File: config.mk
export PLATFORM = asap7
export DESIGN_NAME = jtag_vector_master_flat
export DESIGN_NICKNAME = d
export VERILOG_FILES = /design/src/rtl/jtag_vm_pkg.sv /design/src/rtl/jtag_vector_master_if.sv /design/src/rtl/jtag_vector_master_tap_tracker.sv /design/src/rtl/jtag_vector_master.sv /design/src/flat_wrapper.sv
export SDC_FILE = /design/constraint.sdc
export NUM_CORES = 1
export LEC_CHECK = 0
export BUFFER_PORTS_ARGS = -buffer_cell BUFx2_ASAP7_75t_R
export CAP_MARGIN = 20
export CORE_ASPECT_RATIO = 0.7
export CORE_MARGIN = 1.5
export CORE_UTILIZATION = 60
export CORNER = BC
export CTS_CLUSTER_SIZE = 10
export DETAILED_ROUTE_END_ITERATION = 16
export PLACE_DENSITY_LB_ADDON = 0.15
export SYNTH_ARGS = -nofsm -noshare
export SYNTH_HDL_FRONTEND = slang
export SYNTH_SLANG_ARGS = --single-unit
File: constraint.sdc
# times in ps, capacitances in fF
create_clock -name clk -period 870 [get_ports clk]
set_input_delay 130.5 -clock clk [delete_from_list [all_inputs] [get_ports clk]]
set_output_delay 130.5 -clock clk [all_outputs]
set_load 1 [all_outputs]
File: src/rtl/jtag_vm_pkg.sv
// Shared constants for the JTAG vector master: register map, control/status
// bit positions, shift FSM encoding and IEEE 1149.1 TAP state encoding.
package jtag_vm_pkg;

  localparam logic [3:0] REG_CLKDIV   = 4'd0;
  localparam logic [3:0] REG_CTRL     = 4'd1;
  localparam logic [3:0] REG_LEN      = 4'd2;
  localparam logic [3:0] REG_TDI      = 4'd3;
  localparam logic [3:0] REG_TMS      = 4'd4;
  localparam logic [3:0] REG_TDO      = 4'd5;
  localparam logic [3:0] REG_STATUS   = 4'd6;
  localparam logic [3:0] REG_IRQ_MASK = 4'd7;
  localparam logic [3:0] REG_IRQ_STS  = 4'd8;

  localparam int CTRL_GO       = 0;
  localparam int CTRL_TRST     = 1;
  localparam int CTRL_ABORT    = 2;
  localparam int CTRL_TMS_IDLE = 3;

  localparam int STS_BUSY    = 0;
  localparam int STS_DONE    = 1;
  localparam int STS_ERR     = 2;
  localparam int STS_TAP_LSB = 8;

  localparam logic [1:0] ST_IDLE   = 2'd0;
  localparam logic [1:0] ST_LOW    = 2'd1;
  localparam logic [1:0] ST_HIGH   = 2'd2;
  localparam logic [1:0] ST_FINISH = 2'd3;

  typedef enum logic [3:0] {
    TAP_EX2_DR    = 4'h0,
    TAP_EX1_DR    = 4'h1,
    TAP_SHIFT_DR  = 4'h2,
    TAP_PAUSE_DR  = 4'h3,
    TAP_SEL_IR    = 4'h4,
    TAP_UPD_DR    = 4'h5,
    TAP_CAP_DR    = 4'h6,
    TAP_SEL_DR    = 4'h7,
    TAP_EX2_IR    = 4'h8,
    TAP_EX1_IR    = 4'h9,
    TAP_SHIFT_IR  = 4'hA,
    TAP_PAUSE_IR  = 4'hB,
    TAP_RTI       = 4'hC,
    TAP_UPD_IR    = 4'hD,
    TAP_CAP_IR    = 4'hE,
    TAP_TLR       = 4'hF
  } tap_state_e;

endpackage

File: src/rtl/jtag_vector_master_if.sv
// Wishbone classic slave bundle between the Microwatt bus and the JTAG master.
interface jtag_vector_master_if;
  logic [29:0] wb_adr_i;
  logic [31:0] wb_dat_i;
  logic [3:0]  wb_sel_i;
  logic        wb_cyc_i;
  logic        wb_stb_i;
  logic        wb_we_i;
  logic [31:0] wb_dat_o;
  logic        wb_ack_o;
  logic        wb_stall_o;

  modport slave (
    input  wb_adr_i, wb_dat_i, wb_sel_i, wb_cyc_i, wb_stb_i, wb_we_i,
    output wb_dat_o, wb_ack_o, wb_stall_o
  );

  modport master (
    output wb_adr_i, wb_dat_i, wb_sel_i, wb_cyc_i, wb_stb_i, wb_we_i,
    input  wb_dat_o, wb_ack_o, wb_stall_o
  );
endinterface

File: src/rtl/jtag_vector_master_tap_tracker.sv
// Shadow IEEE 1149.1 TAP controller, stepped on each TCK rise we generate.
module jtag_tap_tracker
  import jtag_vm_pkg::*;
(
  input  logic       clk,
  input  logic       rst,
  input  logic       trst_i,
  input  logic       tck_rise_i,
  input  logic       tms_i,
  output logic [3:0] state_o
);

  tap_state_e state_q, state_d;

  always_comb begin
    state_d = state_q;
    if (tck_rise_i) begin
      case (state_q)
        TAP_TLR:      state_d = tms_i ? TAP_TLR    : TAP_RTI;
        TAP_RTI:      state_d = tms_i ? TAP_SEL_DR : TAP_RTI;
        TAP_SEL_DR:   state_d = tms_i ? TAP_SEL_IR : TAP_CAP_DR;
        TAP_CAP_DR:   state_d = tms_i ? TAP_EX1_DR : TAP_SHIFT_DR;
        TAP_SHIFT_DR: state_d = tms_i ? TAP_EX1_DR : TAP_SHIFT_DR;
        TAP_EX1_DR:   state_d = tms_i ? TAP_UPD_DR : TAP_PAUSE_DR;
        TAP_PAUSE_DR: state_d = tms_i ? TAP_EX2_DR : TAP_PAUSE_DR;
        TAP_EX2_DR:   state_d = tms_i ? TAP_UPD_DR : TAP_SHIFT_DR;
        TAP_UPD_DR:   state_d = tms_i ? TAP_SEL_DR : TAP_RTI;
        TAP_SEL_IR:   state_d = tms_i ? TAP_TLR    : TAP_CAP_IR;
        TAP_CAP_IR:   state_d = tms_i ? TAP_EX1_IR : TAP_SHIFT_IR;
        TAP_SHIFT_IR: state_d = tms_i ? TAP_EX1_IR : TAP_SHIFT_IR;
        TAP_EX1_IR:   state_d = tms_i ? TAP_UPD_IR : TAP_PAUSE_IR;
        TAP_PAUSE_IR: state_d = tms_i ? TAP_EX2_IR : TAP_PAUSE_IR;
        TAP_EX2_IR:   state_d = tms_i ? TAP_UPD_IR : TAP_SHIFT_IR;
        TAP_UPD_IR:   state_d = tms_i ? TAP_SEL_DR : TAP_RTI;
        default:      state_d = TAP_TLR;
      endcase
    end
  end

  // TRST holds the real TAP in reset, so the shadow follows it there too.
  always_ff @(posedge clk or posedge rst) begin
    if (rst)         state_q <= TAP_TLR;
    else if (trst_i) state_q <= TAP_TLR;
    else             state_q <= state_d;
  end

  assign state_o = state_q;

endmodule

File: src/rtl/jtag_vector_master.sv
// Wishbone-slave JTAG master shifting per-bit TDI/TMS vectors with TDO readback.
// Optional TAP state tracking in STATUS[11:8] when JTAG_TAP_TRACK_EN is defined.
module jtag_vector_master
  import jtag_vm_pkg::*;
#(
  parameter int DATA_W = 32,
  parameter int DIV_W  = 8,
  parameter int LEN_W  = 6
) (
  input  logic                 clk,
  input  logic                 rst,
  jtag_vector_master_if.slave  wb,
  output logic                 tck_o,
  output logic                 tms_o,
  output logic                 tdi_o,
  output logic                 trst_o,
  input  logic                 tdo_i,
  output logic                 intr_o
);

  logic              sel, prev_sel_q, ack_q, wr_en, busy;
  logic [3:0]        idx;
  logic [DIV_W-1:0]  clkdiv_q, cnt_q, cnt_d;
  logic [LEN_W-1:0]  len_q, eff_len, n_q, n_d, bit_idx_q, bit_idx_d;
  logic [DATA_W-1:0] tdi_q, tms_q, tdo_q, tdo_d;
  logic [DATA_W-1:0] shift_tdi_q, shift_tdi_d, shift_tms_q, shift_tms_d;
  logic [1:0]        state_q, state_d, irq_mask_q, irq_sts_q, irq_sts_d, irq_w1c;
  logic              trst_q, tms_idle_q, tck_q, tck_d, done_q, done_d, err_q, err_d;
  logic              start, go_err, abort, busy_wr_err, finish, tck_rise, half_done;
  logic [3:0]        tap_state;
  logic [31:0]       rdata;

  assign sel     = wb.wb_cyc_i & wb.wb_stb_i;
  assign idx     = wb.wb_adr_i[3:0];
  assign wr_en   = ack_q & sel & wb.wb_we_i;
  assign busy    = (state_q != ST_IDLE);
  assign eff_len = (len_q == '0 || len_q > LEN_W'(DATA_W)) ? LEN_W'(DATA_W) : len_q;

  assign start       = wr_en && idx == REG_CTRL && wb.wb_dat_i[CTRL_GO] && !busy;
  assign go_err      = wr_en && idx == REG_CTRL && wb.wb_dat_i[CTRL_GO] && busy;
  assign abort       = wr_en && idx == REG_CTRL && wb.wb_dat_i[CTRL_ABORT] && busy;
  assign busy_wr_err = wr_en && busy && (idx == REG_CLKDIV || idx == REG_LEN ||
                                         idx == REG_TDI || idx == REG_TMS);
  assign irq_w1c     = (wr_en && idx == REG_IRQ_STS) ? wb.wb_dat_i[1:0] : 2'b00;

  always_ff @(posedge clk or posedge rst) begin
    if (rst) begin
      prev_sel_q <= 1'b0;
      ack_q      <= 1'b0;
    end else begin
      prev_sel_q <= sel;
      ack_q      <= sel & ~prev_sel_q;
    end
  end

  // Shift-defining registers are frozen while a transaction is in flight.
  always_ff @(posedge clk or posedge rst) begin
    if (rst) begin
      clkdiv_q   <= '1;
      trst_q     <= 1'b1;
      tms_idle_q <= 1'b0;
      len_q      <= '0;
      tdi_q      <= '0;
      tms_q      <= '0;
      irq_mask_q <= '0;
    end else if (wr_en) begin
      case (idx)
        REG_CLKDIV:   if (!busy) clkdiv_q <= wb.wb_dat_i[DIV_W-1:0];
        REG_CTRL: begin
          trst_q     <= wb.wb_dat_i[CTRL_TRST];
          tms_idle_q <= wb.wb_dat_i[CTRL_TMS_IDLE];
        end
        REG_LEN:      if (!busy) len_q <= wb.wb_dat_i[LEN_W-1:0];
        REG_TDI:      if (!busy) tdi_q <= wb.wb_dat_i[DATA_W-1:0];
        REG_TMS:      if (!busy) tms_q <= wb.wb_dat_i[DATA_W-1:0];
        REG_IRQ_MASK: irq_mask_q <= wb.wb_dat_i[1:0];
        default: ;
      endcase
    end
  end

  always_comb begin
    state_d     = state_q;
    cnt_d       = cnt_q;
    bit_idx_d   = bit_idx_q;
    n_d         = n_q;
    shift_tdi_d = shift_tdi_q;
    shift_tms_d = shift_tms_q;
    tck_d       = tck_q;
    tdo_d       = tdo_q;
    tck_rise    = 1'b0;
    finish      = 1'b0;
    half_done   = (cnt_q == clkdiv_q);
    case (state_q)
      ST_IDLE: if (start) begin
        state_d     = ST_LOW;
        cnt_d       = '0;
        bit_idx_d   = '0;
        n_d         = eff_len;
        shift_tdi_d = tdi_q;
        shift_tms_d = tms_q;
        tdo_d       = '0;
      end
      ST_LOW: if (half_done) begin
        state_d  = ST_HIGH;
        cnt_d    = '0;
        tck_d    = 1'b1;
        tck_rise = 1'b1;
        tdo_d    = tdo_q | (DATA_W'(tdo_i) << bit_idx_q);
      end else cnt_d = cnt_q + DIV_W'(1);
      ST_HIGH: if (half_done) begin
        cnt_d = '0;
        tck_d = 1'b0;
        if (bit_idx_q == n_q - LEN_W'(1)) state_d = ST_FINISH;
        else begin
          state_d     = ST_LOW;
          bit_idx_d   = bit_idx_q + LEN_W'(1);
          shift_tdi_d = shift_tdi_q >> 1;
          shift_tms_d = shift_tms_q >> 1;
        end
      end else cnt_d = cnt_q + DIV_W'(1);
      default: begin
        state_d = ST_IDLE;
        finish  = 1'b1;
      end
    endcase
    // Abort beats anything the shifter planned for this edge.
    if (abort) begin
      state_d  = ST_IDLE;
      cnt_d    = '0;
      tck_d    = 1'b0;
      tdo_d    = tdo_q;
      tck_rise = 1'b0;
      finish   = 1'b0;
    end

    done_d = done_q;
    err_d  = err_q;
    if (start)  begin done_d = 1'b0; err_d = 1'b0; end
    if (finish) done_d = 1'b1;
    if (go_err || busy_wr_err || abort) err_d = 1'b1;
    irq_sts_d = (irq_sts_q & ~irq_w1c) | {busy_wr_err | abort, finish};
  end

  always_ff @(posedge clk or posedge rst) begin
    if (rst) begin
      state_q     <= ST_IDLE;
      cnt_q       <= '0;
      bit_idx_q   <= '0;
      n_q         <= '0;
      shift_tdi_q <= '0;
      shift_tms_q <= '0;
      tck_q       <= 1'b0;
      tdo_q       <= '0;
      done_q      <= 1'b0;
      err_q       <= 1'b0;
      irq_sts_q   <= '0;
    end else begin
      state_q     <= state_d;
      cnt_q       <= cnt_d;
      bit_idx_q   <= bit_idx_d;
      n_q         <= n_d;
      shift_tdi_q <= shift_tdi_d;
      shift_tms_q <= shift_tms_d;
      tck_q       <= tck_d;
      tdo_q       <= tdo_d;
      done_q      <= done_d;
      err_q       <= err_d;
      irq_sts_q   <= irq_sts_d;
    end
  end

`ifdef JTAG_TAP_TRACK_EN
  jtag_tap_tracker u_tap_tracker (
    .clk        (clk),
    .rst        (rst),
    .trst_i     (trst_q),
    .tck_rise_i (tck_rise),
    .tms_i      (tms_o),
    .state_o    (tap_state)
  );
`else
  logic unused_tck_rise;
  assign unused_tck_rise = tck_rise;
  assign tap_state       = 4'h0;
`endif

  always_comb begin
    rdata = '0;
    case (idx)
      REG_CLKDIV:   rdata = 32'(clkdiv_q);
      REG_CTRL:     rdata = {28'b0, tms_idle_q, 1'b0, trst_q, 1'b0};
      REG_LEN:      rdata = 32'(len_q);
      REG_TDI:      rdata = 32'(tdi_q);
      REG_TMS:      rdata = 32'(tms_q);
      REG_TDO:      rdata = 32'(tdo_q);
      REG_STATUS:   rdata = {20'b0, tap_state, 5'b0, err_q, done_q, busy};
      REG_IRQ_MASK: rdata = {30'b0, irq_mask_q};
      REG_IRQ_STS:  rdata = {30'b0, irq_sts_q};
      default:      rdata = '0;
    endcase
  end

  logic unused_bus;
  assign unused_bus = ^{wb.wb_sel_i, wb.wb_adr_i[29:4], wb.wb_dat_i};

  assign wb.wb_dat_o   = rdata;
  assign wb.wb_ack_o   = ack_q;
  assign wb.wb_stall_o = 1'b0;
  assign tck_o         = tck_q;
  assign tdi_o         = busy & shift_tdi_q[0];
  assign tms_o         = busy ? shift_tms_q[0] : tms_idle_q;
  assign trst_o        = trst_q;
  assign intr_o        = |(irq_sts_q & irq_mask_q);

endmodule
File: src/flat_wrapper.sv
// flat-port wrapper written by rule: the top's interface ports become plain ports
module jtag_vector_master_flat import jtag_vm_pkg::*;
#(
  parameter int DATA_W = 32,
  parameter int DIV_W  = 8,
  parameter int LEN_W  = 6
)
  (clk, rst, tck_o, tms_o, tdi_o, trst_o, tdo_i, intr_o, wb_wb_adr_i, wb_wb_dat_i, wb_wb_sel_i, wb_wb_cyc_i, wb_wb_stb_i, wb_wb_we_i, wb_wb_dat_o, wb_wb_ack_o, wb_wb_stall_o);
  jtag_vector_master_if wb_i ();
  input  logic clk;
  input  logic rst;
  output logic tck_o;
  output logic tms_o;
  output logic tdi_o;
  output logic trst_o;
  input  logic tdo_i;
  output logic intr_o;
  input wire logic [$bits(wb_i.wb_adr_i)-1:0] wb_wb_adr_i;
  input wire logic [$bits(wb_i.wb_dat_i)-1:0] wb_wb_dat_i;
  input wire logic [$bits(wb_i.wb_sel_i)-1:0] wb_wb_sel_i;
  input wire logic [$bits(wb_i.wb_cyc_i)-1:0] wb_wb_cyc_i;
  input wire logic [$bits(wb_i.wb_stb_i)-1:0] wb_wb_stb_i;
  input wire logic [$bits(wb_i.wb_we_i)-1:0] wb_wb_we_i;
  output wire logic [$bits(wb_i.wb_dat_o)-1:0] wb_wb_dat_o;
  output wire logic [$bits(wb_i.wb_ack_o)-1:0] wb_wb_ack_o;
  output wire logic [$bits(wb_i.wb_stall_o)-1:0] wb_wb_stall_o;
  assign wb_i.wb_adr_i = wb_wb_adr_i;
  assign wb_i.wb_dat_i = wb_wb_dat_i;
  assign wb_i.wb_sel_i = wb_wb_sel_i;
  assign wb_i.wb_cyc_i = wb_wb_cyc_i;
  assign wb_i.wb_stb_i = wb_wb_stb_i;
  assign wb_i.wb_we_i = wb_wb_we_i;
  assign wb_wb_dat_o = wb_i.wb_dat_o;
  assign wb_wb_ack_o = wb_i.wb_ack_o;
  assign wb_wb_stall_o = wb_i.wb_stall_o;
  jtag_vector_master #(.DATA_W(DATA_W), .DIV_W(DIV_W), .LEN_W(LEN_W)) u_core (.clk(clk), .rst(rst), .wb(wb_i), .tck_o(tck_o), .tms_o(tms_o), .tdi_o(tdi_o), .trst_o(trst_o), .tdo_i(tdo_i), .intr_o(intr_o));
endmodule
File: asap7_excerpts/config.mk
# From asap7/config.mk (excerpt)
# A value set with ?= is a default, which the design's own settings replace.
export DONT_USE_CELLS          = *x1p*_ASAP7* *xp*_ASAP7*
export DONT_USE_CELLS          += SDF* ICG*
export IO_PLACER_H             ?= M4
export IO_PLACER_V             ?= M5
export MIN_ROUTING_LAYER       ?= M2
export MIN_CLK_ROUTING_LAYER   ?= M4
export MAX_ROUTING_LAYER       ?= M7
File: asap7_excerpts/tech.lef
# From asap7/lef/asap7_tech_1x_201209.lef (excerpt)
LAYER M1
  TYPE ROUTING ;
  DIRECTION VERTICAL ;
  PITCH 0.036 ;
  WIDTH 0.018 ;
END M1
LAYER M2
  TYPE ROUTING ;
  DIRECTION HORIZONTAL ;
  WIDTH 0.018 ;
  PITCH 0.045 0.036 ;
END M2
LAYER M3
  TYPE ROUTING ;
  DIRECTION VERTICAL ;
  PITCH 0.036 ;
  WIDTH 0.018 ;
END M3
LAYER M4
  TYPE ROUTING ;
  DIRECTION HORIZONTAL ;
  PITCH 0.048 ;
  WIDTH 0.024 ;
END M4
LAYER M5
  TYPE ROUTING ;
  DIRECTION VERTICAL ;
  PITCH 0.048 ;
  WIDTH 0.024 ;
END M5
LAYER M6
  TYPE ROUTING ;
  DIRECTION HORIZONTAL ;
  PITCH 0.064 ;
  WIDTH 0.032 ;
END M6
LAYER M7
  TYPE ROUTING ;
  DIRECTION VERTICAL ;
  PITCH 0.064 ;
  WIDTH 0.032 ;
  TYPE ROUTING ;
  DIRECTION VERTICAL ;
END M7
# From asap7/lef/asap7sc7p5t_28_R_1x_220121a.lef (excerpt)
SITE asap7sc7p5t
  CLASS CORE ;
  SIZE 0.054 BY 0.270 ;
END asap7sc7p5t
File: asap7_excerpts/setRC.tcl
# From asap7/setRC.tcl (excerpt)
# kohm/um and fF/um, for estimates until the routed wires are extracted.
set_layer_rc -layer M2 -resistance 4.62311E-02 -capacitance 1.84542E-01
set_layer_rc -layer M3 -resistance 3.63251E-02 -capacitance 1.53955E-01
set_layer_rc -layer M4 -resistance 2.03083E-02 -capacitance 1.89434E-01
set_layer_rc -layer M5 -resistance 1.93005E-02 -capacitance 1.71593E-01
set_layer_rc -layer M6 -resistance 1.18619E-02 -capacitance 1.76146E-01
set_layer_rc -layer M7 -resistance 1.25311E-02 -capacitance 1.47030E-01
set_wire_rc -signal -resistance 3.23151E-02 -capacitance 1.73323E-01
set_wire_rc -clock -resistance 5.13971E-02 -capacitance 1.44549E-01
File: asap7_excerpts/cells.lib
/* An excerpt, not the whole library; the values are those that the flow read. Cells: for some kinds
   of gate, the type with the most instances after synthesis of the first run. Some cells of the
   worst setup path after synthesis of the first run are included. Delay tables are given for some
   arcs of that path, cut to the rows and columns near its slews and loads. Where several tables fit
   an arc's edges, the slowest sets its delay; tables that set no delay on this path are left out.
   All files have the units and conditions of the first. Everything else is left out. */
/* asap7/lib/NLDM/asap7sc7p5t_INVBUF_RVT_FF_nldm_220122.lib.gz */
library (asap7sc7p5t_INVBUF_RVT_FF_nldm_211120) {
  delay_model : table_lookup;
  capacitive_load_unit (1,ff);
  leakage_power_unit : "1pW";
  time_unit : "1ps";
  voltage_unit : "1V";
  nom_temperature : 0;
  nom_voltage : 0.77;
  operating_conditions (PVT_0P77V_0C) {
    process : 1;
    temperature : 0;
    voltage : 0.77;
  }
  lu_table_template (delay_template_7x7_x1) {
    variable_1 : input_net_transition;
    variable_2 : total_output_net_capacitance;
  }
  cell (BUFx2_ASAP7_75t_R) {
    area : 0.0729;
    pin (Y) {
      direction : output;
      function : "A";
      timing () {
        related_pin : "A";
        timing_sense : positive_unate;
        timing_type : combinational;
        cell_fall (delay_template_7x7_x1) {
          index_1 ("5, 10");
          index_2 ("5.76, 11.52");
          values ( \
            "19.421, 26.363", \
            "21.0313, 27.9712" \
          );
        }
      }
    }
    pin (A) {
      direction : input;
      capacitance : 0.577042;
    }
  }
  cell (INVx1_ASAP7_75t_R) {
    area : 0.04374;
    leakage_power () {
      value : 32.6162;
    }
    pin (Y) {
      direction : output;
      function : "!A";
      timing () {
        related_pin : "A";
        timing_sense : negative_unate;
        timing_type : combinational;
        cell_rise (delay_template_7x7_x1) {
          index_1 ("5, 10");
          index_2 ("0.72, 1.44");
          values ( \
            "5.14806, 7.10554", \
            "6.61307, 8.77241" \
          );
        }
      }
    }
    pin (A) {
      direction : input;
      capacitance : 0.683716;
    }
  }
}
/* asap7/lib/NLDM/asap7sc7p5t_OA_RVT_FF_nldm_211120.lib.gz */
library (asap7sc7p5t_OA_RVT_FF_nldm_211120) {
  lu_table_template (delay_template_7x7_x1) {
    variable_1 : input_net_transition;
    variable_2 : total_output_net_capacitance;
  }
  cell (OA211x2_ASAP7_75t_R) {
    area : 0.11664;
    pin (Y) {
      direction : output;
      function : "(A1 * B * C) + (A2 * B * C)";
      timing () {
        related_pin : "B";
        timing_sense : positive_unate;
        timing_type : combinational;
        when : "(A1 * A2 * C)";
        cell_fall (delay_template_7x7_x1) {
          index_1 ("5, 10");
          index_2 ("1.44, 2.88, 5.76");
          values ( \
            "25.5709, 28.4498, 33.0229", \
            "27.1545, 30.0301, 34.6137" \
          );
        }
      }
      timing () {
        related_pin : "C";
        timing_sense : positive_unate;
        timing_type : combinational;
        when : "(A1 * A2 * B)";
        cell_fall (delay_template_7x7_x1) {
          index_1 ("5, 10, 20");
          index_2 ("1.44, 2.88, 5.76");
          values ( \
            "27.1437, 30.0481, 34.6625", \
            "28.6706, 31.5883, 36.2155", \
            "31.9513, 34.8739, 39.486" \
          );
        }
      }
    }
    pin (A1) {
      direction : input;
      capacitance : 0.541166;
    }
    pin (A2) {
      direction : input;
      capacitance : 0.570419;
    }
    pin (B) {
      direction : input;
      capacitance : 0.437017;
    }
    pin (C) {
      direction : input;
      capacitance : 0.447261;
    }
  }
  cell (OA21x2_ASAP7_75t_R) {
    area : 0.10206;
    leakage_power () {
      value : 118.393;
    }
    pin (Y) {
      direction : output;
      function : "(A1 * B) + (A2 * B)";
    }
    pin (A1) {
      direction : input;
      capacitance : 0.618357;
    }
    pin (A2) {
      direction : input;
      capacitance : 0.64849;
    }
    pin (B) {
      direction : input;
      capacitance : 0.636321;
    }
  }
}
/* asap7/lib/NLDM/asap7sc7p5t_SIMPLE_RVT_FF_nldm_211120.lib.gz */
library (asap7sc7p5t_SIMPLE_RVT_FF_nldm_250407) {
  lu_table_template (delay_template_7x7) {
    variable_1 : input_net_transition;
    variable_2 : total_output_net_capacitance;
  }
  cell (NAND2x1_ASAP7_75t_R) {
    area : 0.08748;
    cell_leakage_power : 73.0228;
    leakage_power () {
      value : 73.0228;
    }
    pin (Y) {
      direction : output;
      function : "(!A) + (!B)";
    }
    pin (A) {
      direction : input;
      capacitance : 1.07898;
    }
    pin (B) {
      direction : input;
      capacitance : 1.08055;
    }
  }
  cell (OR4x1_ASAP7_75t_R) {
    area : 0.10206;
    pin (Y) {
      direction : output;
      function : "(A) + (B) + (C) + (D)";
      timing () {
        related_pin : "C";
        timing_sense : positive_unate;
        timing_type : combinational;
        cell_fall (delay_template_7x7) {
          index_1 ("5, 10, 20");
          index_2 ("1.44, 2.88, 5.76");
          values ( \
            "27.8934, 32.5978, 40.5182", \
            "28.7735, 33.4832, 41.4054", \
            "30.5369, 35.2469, 43.1719" \
          );
        }
      }
    }
    pin (A) {
      direction : input;
      capacitance : 0.65693;
    }
    pin (B) {
      direction : input;
      capacitance : 0.613645;
    }
    pin (C) {
      direction : input;
      capacitance : 0.612334;
    }
    pin (D) {
      direction : input;
      capacitance : 0.630443;
    }
  }
}
/* asap7/lib/NLDM/asap7sc7p5t_SEQ_RVT_FF_nldm_220123.lib */
library (asap7sc7p5t_SEQ_RVT_FF_nldm_220123) {
  cell (DFFASRHQNx1_ASAP7_75t_R) {
    area : 0.37908;
    leakage_power () {
      value : 190.671;
    }
    pin (QN) {
      direction : output;
      function : "IQN";
    }
    pin (CLK) {
      direction : input;
      capacitance : 0.503152;
    }
    pin (D) {
      direction : input;
      capacitance : 0.623429;
    }
    pin (RESETN) {
      direction : input;
      capacitance : 0.802909;
    }
    pin (SETN) {
      direction : input;
      capacitance : 1.16446;
    }
    ff (IQN,IQNN) {
      clear : "!SETN";
      clocked_on : "CLK";
      next_state : "!D";
      preset : "!RESETN";
    }
  }
}
Yosys cells after proc, flatten, opt, wreduce, memory -nomap -nowiden

Index checks and enable logic that the tools add are counted.

Latch bits: 0
RAM bits: 0
Memories: 0
Word-level logic and storage cells: 137
Memory bits (read-only): 0
Register bits after elaboration: 207
Output and inout bits: 39
Input port bits: 72

Reductions and logical operators: 41
Mux-type cells: 38
Magnitude comparators: 1
Bitwise operators: 14
Multiply operators: 0
$add $sub $neg: 3
Eq/ne operators: 19
Shift-type cells: 1
Div/mod/pow operators: 0

Operators with widths:

| operator                                               | number |
|---|---|
| one-hot mux 32 bit (9 select lines)                    | 1 |
| two-way mux 32 bit                                     | 8 |
| one-hot mux 32 bit (2 select lines)                    | 3 |
| bitwise OR 32 bit                                      | 1 |
| left shift 1 x 6 -> 32 bit                             | 1 |
| two-way mux 6 bit                                      | 4 |
| two-way mux 8 bit                                      | 3 |
| AND reduction 3 bit                                    | 6 |
| equality test 4 x 3 -> 1 bit (second input constant)   | 4 |
| one-hot mux 8 bit (2 select lines)                     | 1 |
| two-way mux 2 bit                                      | 6 |
| one-hot mux 6 bit (2 select lines)                     | 1 |
| nonzero test 2 bit                                     | 5 |
| logical AND 1 bit                                      | 9 |
| two-way mux 1 bit                                      | 9 |
| inequality test 3 x 1 -> 1 bit (second input constant) | 3 |
| adder 8 x 1 -> 8 bit (second input constant)           | 1 |
| equality test 4 x 2 -> 1 bit (second input constant)   | 2 |
| equality test 8 bit                                    | 1 |
| AND reduction 2 bit                                    | 4 |
| AND reduction 4 bit                                    | 2 |
| adder 6 x 1 -> 6 bit (second input constant)           | 1 |
| equality test 6 bit                                    | 1 |
| greater-than comparator 6 bit (second input constant)  | 1 |
| other kinds (23)                                       | 39 |

Logic depth before layout (Yosys ltp)

Gate-level depths: netlist of the first run.

Word-level depth: 9
Mapped depth: 9
Gate-level depth less buffers: 6

Least setup slack after synthesis of the first run

No wires, ideal clock.

Path type: in2out
Start point: input wb_wb_adr_i[3]
End point: output wb_wb_dat_o[0]
Required time: 739.5 ps
Setup slack: 471.8 ps
Path buffers: 1
Data arrival time: 267.7 ps
Stages: 6
Path through: BUFx2 > OR4x1 > OA222x2 > OA211x2 > OA211x2 > INVx1

Longest elaborated chain between the ends: 2
Elaborated cells between the ends (all ways): 10
Classes of those cells: eq/ne: 8; mux: 1; reduce/logical: 1

Ends and longest elaborated chain:

| element                                     | RTL line                  | source |
|---|---|---|
| from (decl)                                 | flat_wrapper.sv:18        | `input wire logic [$bits(wb_i.wb_adr_i)-1:0] wb_wb_adr_i;` |
| equality test 4 bit (tied with other cells) | jtag_vector_master.sv:190 | `case (idx)` |
| one-hot mux 32 bit (9 select lines) *       | jtag_vector_master.sv:190 |  |
| to (decl)                                   | flat_wrapper.sv:24        | `output wire logic [$bits(wb_i.wb_dat_o)-1:0] wb_wb_dat_o;` |

Every way passes the cells marked *; elsewhere a longest branch is shown, timed or not.

Final worst setup path of the first run

Start point: input wb_wb_adr_i[0]
End point: register u_core.shift_tms_q[31]

Longest elaborated chain between the ends: 6

Ends and longest elaborated chain:

| element                                         | RTL line                  | source |
|---|---|---|
| equality test 4 x 1 -> 1 bit                    | jtag_vector_master.sv:39  | `assign start = wr_en && idx == REG_CTRL && wb.wb_dat_i[CTRL_GO] && !busy;` |
| logical AND 1 bit (3 in a row)                  | jtag_vector_master.sv:39  |  |
| inequality test 2 x 1 -> 1 bit (no source line) | --                        |  |
| AND reduction 4 bit (no source line)            | --                        |  |
| to (signal assigned)                            | jtag_vector_master.sv:164 | `shift_tms_q <= shift_tms_d;` |
| to (decl)                                       | jtag_vector_master.sv:26  | `logic [DATA_W-1:0] shift_tdi_q, shift_tdi_d, shift_tms_q, shift_tms_d;` |

Every way passes these cells.
A chain may end at the register's enable or synchronous reset.

The excerpt's cells in the synthesized netlist of the first run

Instances and area:

| cell type                     | number | area (sq um) |
|---|---|---|
| DFFASRHQNx1                   | 207    | 78.470 |
| INVx1                         | 141    | 6.167 |
| NAND2x1                       | 91     | 7.961 |
| OA21x2                        | 90     | 9.185 |
| BUFx2                         | 61     | 4.447 |
| OR4x1                         | 12     | 1.225 |
| OA211x2                       | 7      | 0.816 |
| types not in the excerpt (32) | 437    | 51.497 |
| all cells                     | 1046   | 159.768 |

Cell delays on the worst setup path before layout of the first run

No wires, ideal clock.

Path type: in2out
Input arrival: 130.5 ps

Arcs:

| cell type | timing arc | edges      | slew at the input (ps) | output load (fF) | arc delay (ps) | output arrival (ps) |
|---|---|---|---|---|---|---|
| BUFx2     | A->Y       | fall->fall | 0.0                    | 6.14             | 18.3           | 148.8 |
| OR4x1     | C->Y       | fall->fall | 18.2                   | 2.90             | 35.0           | 183.7 |
| OA222x2   | C1->Y      | fall->fall | 20.8                   | 0.43             | 25.6           | 209.4 |
| OA211x2   | B->Y       | fall->fall | 7.4                    | 0.44             | 24.3           | 233.7 |
| OA211x2   | C->Y       | fall->fall | 8.7                    | 0.68             | 26.7           | 260.4 |
| INVx1     | A->Y       | fall->rise | 9.3                    | 1.00             | 7.3            | 267.7 |

Data arrival time: 267.7 ps
Required time: 739.5 ps
Setup slack: 471.8 ps

==> results of run 1 <==
-- power breakdown --
group,leakage (uW),switching (uW),total [uW],internal [uW]
combinational,0.0617,128,192,64.8
clock,0.00371,118,245,127
sequential,0.0254,21.3,333,312
-- cells in the mapped netlist (all sizes together) (12+ instances only) --
cell type	number
AND2	79
AND3	18
AO21	76
AO32	34
AOI211	62
BUF	77
DFFASRHQN	207
INV	142
NAND2	91
NOR2	14
OA21	90
OA222	29
OAI21	14
OR3	29
OR4	12
XOR2	12
-- through the flow --
step | std cells | util, % | power, uW
after floorplan | 1252 | - | 515
after global placement | 1359 | 65.4 | 528
after detailed placement | 1360 | 65.5 | 530
after CTS | 1388 | 67.1 | 770
after global routing | 1388 | 67.1 | 793
final | 1388 | 67.1 | 771
-- metal layers --
metal | track usage, % | up-vias
M1 | - | 3878
M2 | 27.0 | 6161
M3 | 19.6 | 899
M4 | 3.12 | 121
M5 | 2.07 | 0
M6 | 0 | 0
M7 | 0 | -
-- critical path, stage by stage --
cell and delay [ps]:
BUFx2 19, INVx3 12, OR4x1 42, OR4x1 105, AO32x2 121, BUFx6f 47, NAND2x1 31, OA21x2 20
-- final timing paths --
| kind | startpoint | to | slack, ps | cells past startpoint |
|---|---|---|---|---|
| setup / recovery | wb_wb_adr_i[0] | u_core.shift_tms_q[31] | 297 | 8 |
| hold / removal | u_core.prev_sel_q | u_core.wb.wb_ack_o | 35 | 1 |
| setup reg to reg | u_core.state_q[1] | u_core.shift_tms_q[31] | 325 | 6 |
| hold reg to reg | u_core.prev_sel_q | u_core.wb.wb_ack_o | 35 | 1 |
| max in group asynchronous | rst | u_core.trst_o | 554 | 4 |
| min in group asynchronous | rst | u_core.tms_q[8] | 75 | 2 |
-- flip-flops by register name, indices dropped and copies added, names as in the netlist, 6 cells and up --
name and count:
u_core.tdi_q 32, u_core.n_q 6, u_core.len_q 6, u_core.tms_q 32, u_core.shift_tms_q 32, u_core.tdo_q 32
u_core.bit_idx_q 6, u_core.clkdiv_q 8, u_core.shift_tdi_q 32, u_core.cnt_q 8
-- layout make-up --
type | instances | area (sq um) | area share [%]
inverter | 142 | 6.27 | 3.56
sequential | 207 | 78.5 | 44.5
timing repair buffer | 85 | 6.63 | 3.77
clock buffer | 28 | 4.37 | 2.48
multi-input combinational | 618 | 68.4 | 38.8
tie | 208 | 9.10 | 5.16
tap | 100 | 2.92 | 1.65
-- logic make-up (layout without fill, tap and decap cells) --
| logic type | Yosys count | in the layout | synth area share [%] |
|---|---|---|---|
| other | 2 | 208 | 0.0548 |
| xor gates and xnor gates | 18 | 18 | 1.81 |
| buffers and inverters | 219 | 255 | 8.02 |
| DFF | 207 | 207 | 49.1 |
| and+or+nand+nor | 264 | 264 | 14.9 |
| AOI/OAI and AO/OA | 336 | 336 | 26.1 |
-- placed cells by master, fill, tap and decap left out, types with 12 or more instances in the layout --
cell type    netlist  layout
AOI211x1          62      62
OR4x1             12      12
NOR2x1            13      13
OA21x2            90      90
DFFASRHQNx1      207     207
BUFx2             61      82
NAND2x1           91      91
OAI21x1           14      14
OA222x2           29      29
AND2x2            79      79
BUFx8              0      22
AND3x1            18      18
AO32x1            34      33
OR3x1             29      27
AO21x1            74      74
INVx1            141     140
TIEHIx1            1     207
XOR2x2            12      12
==> results.md, run 1 <==
- Syn Area/Cell: ~0.15 sq um
- Outcome: complete, but fails checks
- Synth top area share: 49.1%
- Vias: ~11000
- Yosys top cell by area: DFFASRHQNx1
- Hold WS: 34.8 ps
- Maximum vdd drop: 0.00176 V
- Yosys reg bits: 207
- Placed inst area: approximately 170 sq um
- Iter 0 DRT Violations: 358
- H-tree levels: 1
- Fin. Hold Viols: 0
- Largest net degree at the start of global routing: 122
- Leak pwr: 0.0908 uW
- GR Overflow Total: 0
- GRT Util Overall: a little over a tenth
- PwrDens: 4370 mW/mm^2
- Synth Cell Area: 160 sq um
- Worst hold path class: flip-flop to flip-flop
- Total clock sinks: 207
- Routed Antenna Nets: 0
- Worst path required time: roughly 900 ps
- Synth area leaders: DFFASRHQNx1 (49%), AOI211x1 (6.8%), OA21x2 (5.7%)
- Area grow syn2layout: 10.3%
- Pre-CTS setup slack: between 200 and 300 ps
- PostCTS Resize Cnt: 0
- # Post-CTS Setup Buffers: 0
- Final min period: 573 ps
- Slew Limit Fails: 76
- First drt pass iteration count: 4
- Largest fanout on the critical path: 80
- Final Cycle Share: about two thirds
- FILL cells: 1419
- Arrival time at the worst endpoint: 629 ps
- Die height: 16.7 um
- Max-cap violations: 0
- Setup_tns: 0 ps
- PortBufs: slightly below 80
- Clock Skew: 5.61 ps
- Core Box Area: 262 sq um
- HPWL after DPL: 2180 um
- Register area share after synthesis: about half
- M4 WL: 450 um
- Vias in the first global route: 9929
- Fmax: 1740 MHz
- Root Driver: BUFx4
- Critical path class: input port to flip-flop
- Top sig layer: M5
- Slew headroom: -19.0%
- Starting Density: 60.9%
- Die area: 375 sq um
- Proportion of layout cells with a drive suffix above 1: 27.6%
- Top_reg_cell synth: DFFASRHQNx1
- Tightest Pin Transition: 381 ps
- TritonCTS clock tree: built
- Antenna cells: 0
- Clk buf depth: 3
- Type of origin of the critical path: input port
- Setup ws final: 297 ps
- Final instance area: 176 sq um
- Row Count: 50
- WL M2: 1220 um
- Worst-skew pair later-pin latency: 72 ps
- Ys async rst share: 100%
- Total CTS buffers: 24
- Ports: 111
- M3 WL post-DR: roughly 1500 um
- Nets@finish: 1358
- Unrepaired setup endpoints after global routing: no
- Setup Viol. Count Final: 0
- Netlist cell types: 39
- Crit. End Element: flip-flop
- Failing checks: slew limit
- Synthesis Warnings: 1
- GP Congestion: about 0.58
- Remaining DRCs: 0
- First-pass GRT wire length: 5210 um
- Mapped Cells: 1046
- Vias per cell: about 8
- Die W: 22.5 um
- # hold bufs at CTS: 0
- WL final: 3290 um
- Clk pin slew, worst setup/hold paths: 12 ps
- Drt wl/cell: 2.37 um
No activity file was read; power rests on OpenSTA's default activity.
==> run 2: changes to the inputs <==
==> constraint.sdc (replaced) <==
# times in ps, capacitances in fF
create_clock -name clk -period 575 [get_ports clk]
set_input_delay 86.25 -clock clk [delete_from_list [all_inputs] [get_ports clk]]
set_output_delay 86.25 -clock clk [all_outputs]
set_load 1 [all_outputs]
==> run 2 against run 1 <==
  * The flow now finishes without violations
  * Final area up 0.26%
  * Die area is the same
  * Clock power grew 52%
  * Count of clock-buffer cells in the layout shrank 1
  * Non-clock buffer count grew 6
  * Global-route usage shrank 0.19 points
  * First-iteration DRC count increased by 4.5%
  * Setup slack got worse by 120 ps
  * Critical endpoint is now wb_wb_dat_o[0]
  * Critical path depth up 1
==> results.md, run 2 (synthesis results as in run 1) <==
- H-tree levels: 1 (unchanged)
- Worst path required time: 489 ps (-437 ps)
- Proportion of layout cells with a drive suffix above 1: 27.9% (+0.28 points)
- Internal: 764 uW (+52%)
- Crit path cell chain: BUFx2 > OR2x2 > OR3x1 > BUFx3 > OA222x2 > OA211x2 > OA211x2 > INVx1 > BUFx2
- PwrDens: 6610 mW/mm^2 (+51%)
- CP top delay family: compound AO/OA/AOI/OAI gates
- Arrival time at the worst endpoint: 316 ps (-313 ps)
- R2r setup slk: 180 ps (-145 ps)
- # Post-CTS Setup Buffers: 0 (unchanged)
- Part of the power in combinational logic: 24.9% (about the same)
- Maximum vdd drop: 0.00254 V (+44%)
- Iter 0 DRT Violations: 374 (+4.5%)
- Part of the power in the clock network: 32.0% (+0.2 points)
- Fin. Hold Viols: 0 (unchanged)
- WL final: 3270 um (-0.67%)
- Fmax: 2480 MHz
- Depth of the most critical reg-to-reg path: 7 (+1)
- WL M2: 1230 um (+0.99%)
- Antenna cells: 0 (unchanged)
- Routed Antenna Nets: 0 (unchanged)
- Type of origin of the critical path: input port
- GR Overflow Total: 0 (unchanged)
- Setup Viol. Count Final: 0 (unchanged)
- Vias in the first global route: 9633 (-3.0%)
- CP max stage delay: 49 ps (-73 ps)
- M3 WL post-DR: 1500 um (-1.1%)
- Vias per cell: 7.89 (-0.97%)
- PortBufs: 79 (unchanged)
- Util after Layout: 67.3% (+0.17 points)
- Starting Density: 60.9% (unchanged)
- Setup_tns: 0 ps (unchanged)
- Die area: 375 sq um (unchanged)
- Largest fanout on the critical path: 20 (-75%)
- First drt pass iteration count: 5 (+1)
- Critical Path Source: wb_wb_adr_i[0]
- R2R Path Start: u_core.state_q[0]
- # hold bufs at CTS: 0 (unchanged)
- Leak pwr: 0.0918 uW (+1.1%)
- Remaining DRCs: 0 (unchanged)
- Worst hold path class: input port to flip-flop
- Tightest Pin Transition: 261 ps (-120 ps)
- Die W: 22.5 um (unchanged)
- TritonCTS clock tree: built
- Total CTS buffers: 24 (unchanged)
- Critical path class: input port to output pin
- HPWL after DPL: 2220 um (+1.8%)
- First-pass GRT wire length: 5100 um (-2.0%)
- Area grow syn2layout: 10.6%
- Unrepaired setup endpoints after global routing: no
- Ports: 111 (unchanged)
- GRT Util Overall: 10.3% (-0.19 points)
- Vias: 11000 (-0.61%)
- Clk buf depth: 3 (unchanged)
- Hold Crit Endpoint: u_core.wb.wb_ack_o
- Slew headroom: 18.4% (+37 points)
- M4 WL: 448 um (-0.44%)
- PostCTS Resize Cnt: 0 (unchanged)
- Drt wl/cell: 2.35 um (-1.0%)
- Die height: 16.7 um (unchanged)
- Core Box Area: 262 sq um (unchanged)
- Crit. End Element: output pin
- Nets@finish: 1364 (+0.44%)
- Hold WS: 25.9 ps (-8.85 ps)
- GP Congestion: 0.569 (-2.0%)
- Total clock sinks: 207 (unchanged)
- Worst path slowest cell: OR3x1
- Outcome: complete, no violations
- CP bufs+invs: 4 (+1)
- Min-delay src: wb_wb_cyc_i
- Slew Limit Fails: 0 (-100%)
- WHS Path Cells: 2 (+1)
- Final min period: about 400 ps
- RR Endpoint: u_core.shift_tms_q[24]
- Final Cycle Share: 70.0%
- Max-cap violations: 0 (unchanged)
- Register share of total power: 43.1% (about the same)
- Sw Share: 34.6% (-0.096 points)
- Worst-skew pair later-pin latency: 73 ps (about the same)
- Clk pin slew, worst setup/hold paths: 11 ps (about the same)
- Row Count: 50 (unchanged)
- Clock Skew: 5.79 ps (+0.186 ps)
- Largest net degree at the start of global routing: 89 (-27%)
- Switch Pwr: 403 uW (+51%)
- Commonest non-fill, non-tap cells in the layout: DFFASRHQNx1 (207), TIEHIx1 (207), INVx1 (140)
- Root Driver: BUFx4
==> run 2: changes by cell type in the layout (fill, tap and decap cells not counted), sizes merged <==
cell | previous run | this run
BUF | 113 | 118
==> run 2: metrics by stage <==
step	worst slack, ps	std cells	total power (uW)	cell area [sq um]
floorplan	213	1252	773	169
global placement	150	1366	800	172
detailed placement	149	1366	802	172
CTS	173	1393	1170	177
global route	168	1393	1200	177
finish	172	1393	1170	177
==> run 2: final cells by class <==
class,count,area (sq um)
tie cells,208,9.10
flip-flops and latches,207,78.5
multi-input cells,618,68.4
fillers,1439,85.8
repair buffers,91,7.04
clock buffers,27,4.40
inverters,142,6.28
well taps,100,2.92
==> run 2: power groups by stage <==
stage	combinational, uW	sequential, uW	clock [uW]
2_1_floorplan	267	506	0
3_3_place_gp	288	512	0
3_5_place_dp	290	512	0
4_1_cts	290	503	376
5_1_grt	304	505	395
6_report	291	503	373
==> run 2: metal layers <==
| layer | vias to the layer above | GRT usage, % |
|---|---|---|
| M2 | 6134 | 26.9 |
| M4 | 111 | 3.34 |
| M1 | 3889 | - |
| M5 | 4 | 1.70 |
| M6 | 2 | 0 |
| M7 | - | 0 |
| M3 | 851 | 19.0 |
==> run 2: how the worst max path moves through the flow <==
stage               cells past startpoint                endpoint  slack [ps]
finish                                  9          wb_wb_dat_o[0]         172
global route                            9          wb_wb_dat_o[0]         168
CTS                                     9          wb_wb_dat_o[0]         173
detailed placement                      9  u_core.shift_tdi_q[24]         149
global placement                        9  u_core.shift_tms_q[24]         150
floorplan                               1      u_core.clkdiv_q[0]         213
